[config.mk]
export PLATFORM = ihp-sg13g2
export DESIGN_NAME = serial_tx
export DESIGN_NICKNAME = d
export VERILOG_FILES = /design/src/rtl/serial_pkg.sv /design/src/rtl/bit_timer.sv /design/src/rtl/serial_tx.sv
export SDC_FILE = /design/constraint.sdc
export NUM_CORES = 1
export LEC_CHECK = 0
export BUFFER_PORTS_ARGS = -buffer_cell sg13g2_buf_2
export CORE_MARGIN = 22
export CORE_UTILIZATION = 50
export CTS_BUF_LIST = sg13g2_buf_16
export DETAILED_ROUTE_END_ITERATION = 10
export PLACE_DENSITY = 0.79
export SETUP_SLACK_MARGIN = 0.1
export SYNTH_ARGS = -nofsm -noshare
export SYNTH_HDL_FRONTEND = slang
export SYNTH_SLANG_ARGS = --single-unit
[constraint.sdc]
create_clock -name clk -period 2.45 [get_ports clk]
set_clock_uncertainty 0.05 [all_clocks]
set_input_delay 0.49 -clock clk [delete_from_list [all_inputs] [get_ports clk]]
set_output_delay 0.49 -clock clk [all_outputs]
set_load 0.005 [all_outputs]
[src/rtl/serial_pkg.sv]
// Shared serial-link definitions.
// Holds the frame state encoding and its width so that the transmitter and the
// future receiver decode the same states.
package serial_pkg;

  localparam int unsigned StateW = 3;

  typedef enum logic [StateW-1:0] {
    StIdle   = 3'd0,
    StStart  = 3'd1,
    StData   = 3'd2,
    StParity = 3'd3,
    StStop   = 3'd4
  } serial_state_e;

endpackage

[src/rtl/bit_timer.sv]
// Bit-period timer.
// Counts clock cycles within one serial bit and pulses bit_end on the last cycle
// of each bit. The count wraps to 0 after CLKS_PER_BIT-1.
// Ports:
//   clk      - clock, rising edge
//   rst      - synchronous active-high reset
//   restart  - hold the count at 0 (used while the line is idle)
//   bit_end  - high during the last cycle of the current bit
module bit_timer #(
  parameter int unsigned CLKS_PER_BIT = 4
) (
  input  logic clk,
  input  logic rst,
  input  logic restart,
  output logic bit_end
);

  localparam int unsigned CntW = $clog2(CLKS_PER_BIT) + 1;
  localparam logic [CntW-1:0] CntLast = CntW'(CLKS_PER_BIT - 1);

  logic [CntW-1:0] cnt_q, cnt_d;

  assign bit_end = (cnt_q == CntLast);

  always_comb begin
    cnt_d = cnt_q + 1'b1;
    if (restart || bit_end) begin
      cnt_d = '0;
    end
  end

  always_ff @(posedge clk) begin
    if (rst) begin
      cnt_q <= '0;
    end else begin
      cnt_q <= cnt_d;
    end
  end

endmodule

[src/rtl/serial_tx.sv]
// Asynchronous-serial transmitter.
// Sends one frame per accepted word: start bit (0), DATA_W data bits LSB first,
// optional even-parity bit, stop bit (1). Each bit lasts CLKS_PER_BIT cycles.
// Ports:
//   clk      - clock, rising edge
//   rst      - synchronous active-high reset; aborts any frame in progress
//   tx_data  - payload, captured on acceptance
//   tx_valid - payload valid; accepted when tx_ready is high
//   tx_ready - idle and able to accept a frame
//   tx_out   - registered serial line, idle high
//   tx_busy  - frame in progress (inverse of tx_ready)
//   tx_done  - one-cycle pulse in the first idle cycle after a frame
module serial_tx
  import serial_pkg::*;
#(
  parameter int unsigned CLKS_PER_BIT = 4,
  parameter int unsigned DATA_W       = 8,
  parameter int unsigned PARITY_EN    = 0
) (
  input  logic              clk,
  input  logic              rst,
  input  logic [DATA_W-1:0] tx_data,
  input  logic              tx_valid,
  output logic              tx_ready,
  output logic              tx_out,
  output logic              tx_busy,
  output logic              tx_done
);

  localparam int unsigned IdxW = $clog2(DATA_W);
  localparam logic [IdxW-1:0] IdxLast = IdxW'(DATA_W - 1);

  serial_state_e     state_q, state_d;
  logic [DATA_W-1:0] shift_q, shift_d;
  logic [IdxW-1:0]   idx_q, idx_d;
  logic              parity_q, parity_d;
  logic              out_q, out_d;
  logic              done_q, done_d;
  logic              bit_end;

  bit_timer #(
    .CLKS_PER_BIT(CLKS_PER_BIT)
  ) u_bit_timer (
    .clk    (clk),
    .rst    (rst),
    .restart(state_q == StIdle),
    .bit_end(bit_end)
  );

  assign tx_ready = (state_q == StIdle);
  assign tx_busy  = ~tx_ready;
  assign tx_out   = out_q;
  assign tx_done  = done_q;

  // out_d is the line level for the state being entered, so tx_out is a pure flop.
  always_comb begin
    state_d  = state_q;
    shift_d  = shift_q;
    idx_d    = idx_q;
    parity_d = parity_q;
    out_d    = out_q;
    done_d   = 1'b0;
    unique case (state_q)
      StIdle: begin
        out_d = 1'b1;
        if (tx_valid) begin
          state_d  = StStart;
          shift_d  = tx_data;
          parity_d = ^tx_data;
          idx_d    = '0;
          out_d    = 1'b0;
        end
      end
      StStart: begin
        if (bit_end) begin
          state_d = StData;
          out_d   = shift_q[0];
        end
      end
      StData: begin
        if (bit_end) begin
          if (idx_q == IdxLast) begin
            idx_d = '0;
            if (PARITY_EN != 0) begin
              state_d = StParity;
              out_d   = parity_q;
            end else begin
              state_d = StStop;
              out_d   = 1'b1;
            end
          end else begin
            idx_d   = idx_q + 1'b1;
            shift_d = shift_q >> 1;
            out_d   = shift_q[1];
          end
        end
      end
      StParity: begin
        if (bit_end) begin
          state_d = StStop;
          out_d   = 1'b1;
        end
      end
      StStop: begin
        if (bit_end) begin
          state_d = StIdle;
          out_d   = 1'b1;
          done_d  = 1'b1;
        end
      end
      default: begin
        state_d = StIdle;
        out_d   = 1'b1;
      end
    endcase
  end

  always_ff @(posedge clk) begin
    if (rst) begin
      state_q  <= StIdle;
      shift_q  <= '0;
      idx_q    <= '0;
      parity_q <= 1'b0;
      out_q    <= 1'b1;
      done_q   <= 1'b0;
    end else begin
      state_q  <= state_d;
      shift_q  <= shift_d;
      idx_q    <= idx_d;
      parity_q <= parity_d;
      out_q    <= out_d;
      done_q   <= done_d;
    end
  end

endmodule

==> impl_metrics.json <==
{
  "outcome": "finished, final reports clean",
  "grt_use_total_pct": 4.16,
  "grt_pass1_vias": 838,
  "post-route-cell-area_um2": 2440,
  "tns_ns": 0,
  "synth-seq-cells": 19,
  "cts_tree": "built",
  "ir_drop_uv": 2100,
  "synth.avg_cell_area_um2": 16.4,
  "synth_ff_type": "dfrbpq_1",
  "io_pins": 15,
  "drc": 0,
  "path_class": "reg2out",
  "r2r_start": "state_q[1]",
  "cp-startpoint": "state_q[2]",
  "root_buffer": "buf_16",
  "p_per_area_nw_per_um2": 511,
  "drv_fanout": 0,
  "cp.required_ns": 1.91,
  "postCtsResizedCells": 0,
  "place_area_um2": 2210,
  "initial_core_util_pct": 52.3,
  "first_pass_iters": 4,
  "wl_per_cell_um": 19.7,
  "nFillCells": 205,
  "core.rowCount": 16,
  "num_tap_cells": 0,
  "dr_total_vias": 867,
  "area_growth_pct": 23.9,
  "clock.fmax_mhz": 780,
  "cts_buffer_depth": 2,
  "critPathMaxStageDelay_ns": 0.25,
  "syn_area_um2": 1970,
  "place_congestion": 0.473,
  "cp.arrival_ns": 0.74,
  "critical_path_buf_inv_count": 2,
  "slew_headroom_pct": 86.8,
  "hold_viol": 0,
  "finalSetupViolCount": 0,
  "yosys-top-cells-area": "dfrbpq_1 (47%), mux2_1 (9.2%), nand3_1 (5.5%)",
  "post-route-util_pct": 64.8,
  "p_leak_nw": 94.6,
  "dp_hpwl_um": 2410,
  "synth_top_area_share_pct": 47.2,
  "cts.sink_count": 19,
  "diodes": 0,
  "fp.dieH_um": 107,
  "worstMarginPinSlew_ns": 0.330,
  "dieArea_um2": 11400,
  "crit_fanout": 8,
  "syn_inst": 120,
  "maxCapViolCount": 0,
  "antenna_found_initial": 0,
  "layout.nets": 170,
  "clk_latency_ns": 0.13,
  "rsz0062_at_grt": "false",
  "vias_per_cell": 5.49,
  "start_kind": "flop",
  "cts_setup_buffers": 0,
  "min_from": "u_bit_timer.cnt_q[2]",
  "hold_buffers": 0,
  "layout-drive-gt1-share_pct": 14.6,
  "cts.reportedPaths.clkPinSlew_ns": 0.02,
  "hold_slack_ns": 0.219,
  "core_um2": 3770,
  "port_buffers": 14,
  "ant_nets": 0,
  "grt_overflow_total": 0,
  "finalMaxSlewViolations": 0,
  "drt-total-wl_um": 3110,
  "yosysWarnings": 1,
  "yosysSeqAreaShare_pct": 47.2,
  "crit_family": "simple AND/OR/NAND/NOR gates",
  "grt_pass1_wl_um": 4940,
  "seq_area_um2": 931,
  "worstPathCellList": "or3_2 -> inv_4 -> buf_2",
  "holdCritPathClass": "reg2reg",
  "cts_buffers": 5,
  "finalCriticalPeriod_ns": 1.28,
  "cp_slowest_cell": "or3_2",
  "synth_top_cell_by_area": "dfrbpq_1",
  "end_kind": "primary output",
  "dr.first_iter.drc_count": 115,
  "power_mw": 1.25,
  "multiInputGateArea_um2": 933,
  "grt_max_degree": 9,
  "cts_max_level": 2,
  "dieWidth_um": 107,
  "finalCritPeriodShare_pct": 52.3,
  "ys_types": 26
}
-- cells in the mapped netlist (2+ instances only) --
library cell / n
a21o_1: 4
nor3_1: 8
nand2b_1: 5
mux2_1: 10
a21oi_1: 10
or2_1: 4
nand2_1: 4
buf_1: 5
dfrbpq_1: 19
a221oi_1: 2
o21ai_1: 9
nor4_1: 2
inv_1: 4
nand3_1: 12
nand3b_1: 2
nor2_1: 2
nor2b_1: 9
-- cells by family after synthesis --
logic type	count (synthesis)	synth area share, %
and+or+nand+nor	52	24.6
AOI/OAI and AO/OA	25	12.8
DFF	19	47.2
buffers and inverters	12	5.15
muxes	10	9.20
xor gates and xnor gates	1	0.736
other	1	0.368
-- report_power, final --
group          switching, mW  internal [mW]
combinational          0.163          0.148
sequential            0.0343          0.507
clock                 0.0981          0.298
total                  0.296          0.952
-- worst register-to-register path, delay by kind of cell, from the launching register on --
kind | cells | stage delay [ns]
AO/OA/AOI/OAI | 1 | 0.26
flip-flops | 1 | 0.25
AND/OR/NAND/NOR | 1 | 0.24
multiplexers | 1 | 0.18
buffers and inverters | 1 | 0.15
-- flip-flops by register name (all words and copies together), names as in the netlist --
signal and flops:
idx_q 3, u_bit_timer.cnt_q 3, tx_out 1, tx_done 1, state_q 3, shift_q 8
-- routing by layer --
| layer | up-vias | wire length (um) | part of all wire, % | global-route usage [%] |
|---|---|---|---|---|
| Metal1 | 496 | - | - | - |
| Metal2 | 355 | 1720 | 55 | 11.1 |
| Metal3 | 16 | 1280 | 41 | 6.20 |
| Metal4 | 0 | 105 | 3.4 | 0 |
| Metal5 | - | 0 | 0 | 0 |
-- through the flow --
step,setup WS (ns),std cells
after global placement,1.17,152
final,1.17,158
after detailed placement,1.16,152
after global routing,1.10,158
after CTS,1.15,158
after floorplan,1.33,138
-- layout make-up --
class / instances / area share [%]
clock inverters: 1 / 0.223
multi-input cells: 88 / 38.2
repair buffers: 21 / 7.28
clock buffers: 5 / 9.28
inverters: 5 / 1.34
flip-flops and latches: 19 / 38.1
tie cells: 19 / 5.64
-- cells in the final DEF, fill, tap and decap left out --
cell type / n
or2_1: 4
a221oi_1: 2
buf_1: 7
nor2b_1: 9
or3_1: 1
nor2_1: 2
or2_2: 1
inv_1: 5
tiehi: 19
nor4_1: 2
mux2_1: 10
nand3b_1: 2
a21o_1: 4
buf_16: 5
xnor2_1: 1
nand2_2: 1
or3_2: 1
a21oi_1: 10
nand2_1: 4
nand2b_1: 5
inv_4: 1
nand3_1: 12
o21ai_1: 9
buf_2: 14
dfrbpq_1: 19
nor3_1: 8
-- path summary, 6_finish.rpt --
kind | end | slack, ns | cells past startpoint
setup / recovery | tx_ready | 1.17 | 3
hold / removal | u_bit_timer.cnt_q[2] | 0.22 | 2
setup reg to reg | shift_q[5] | 1.20 | 4
hold reg to reg | u_bit_timer.cnt_q[2] | 0.22 | 2
No activity file was read; power rests on OpenSTA's default activity.
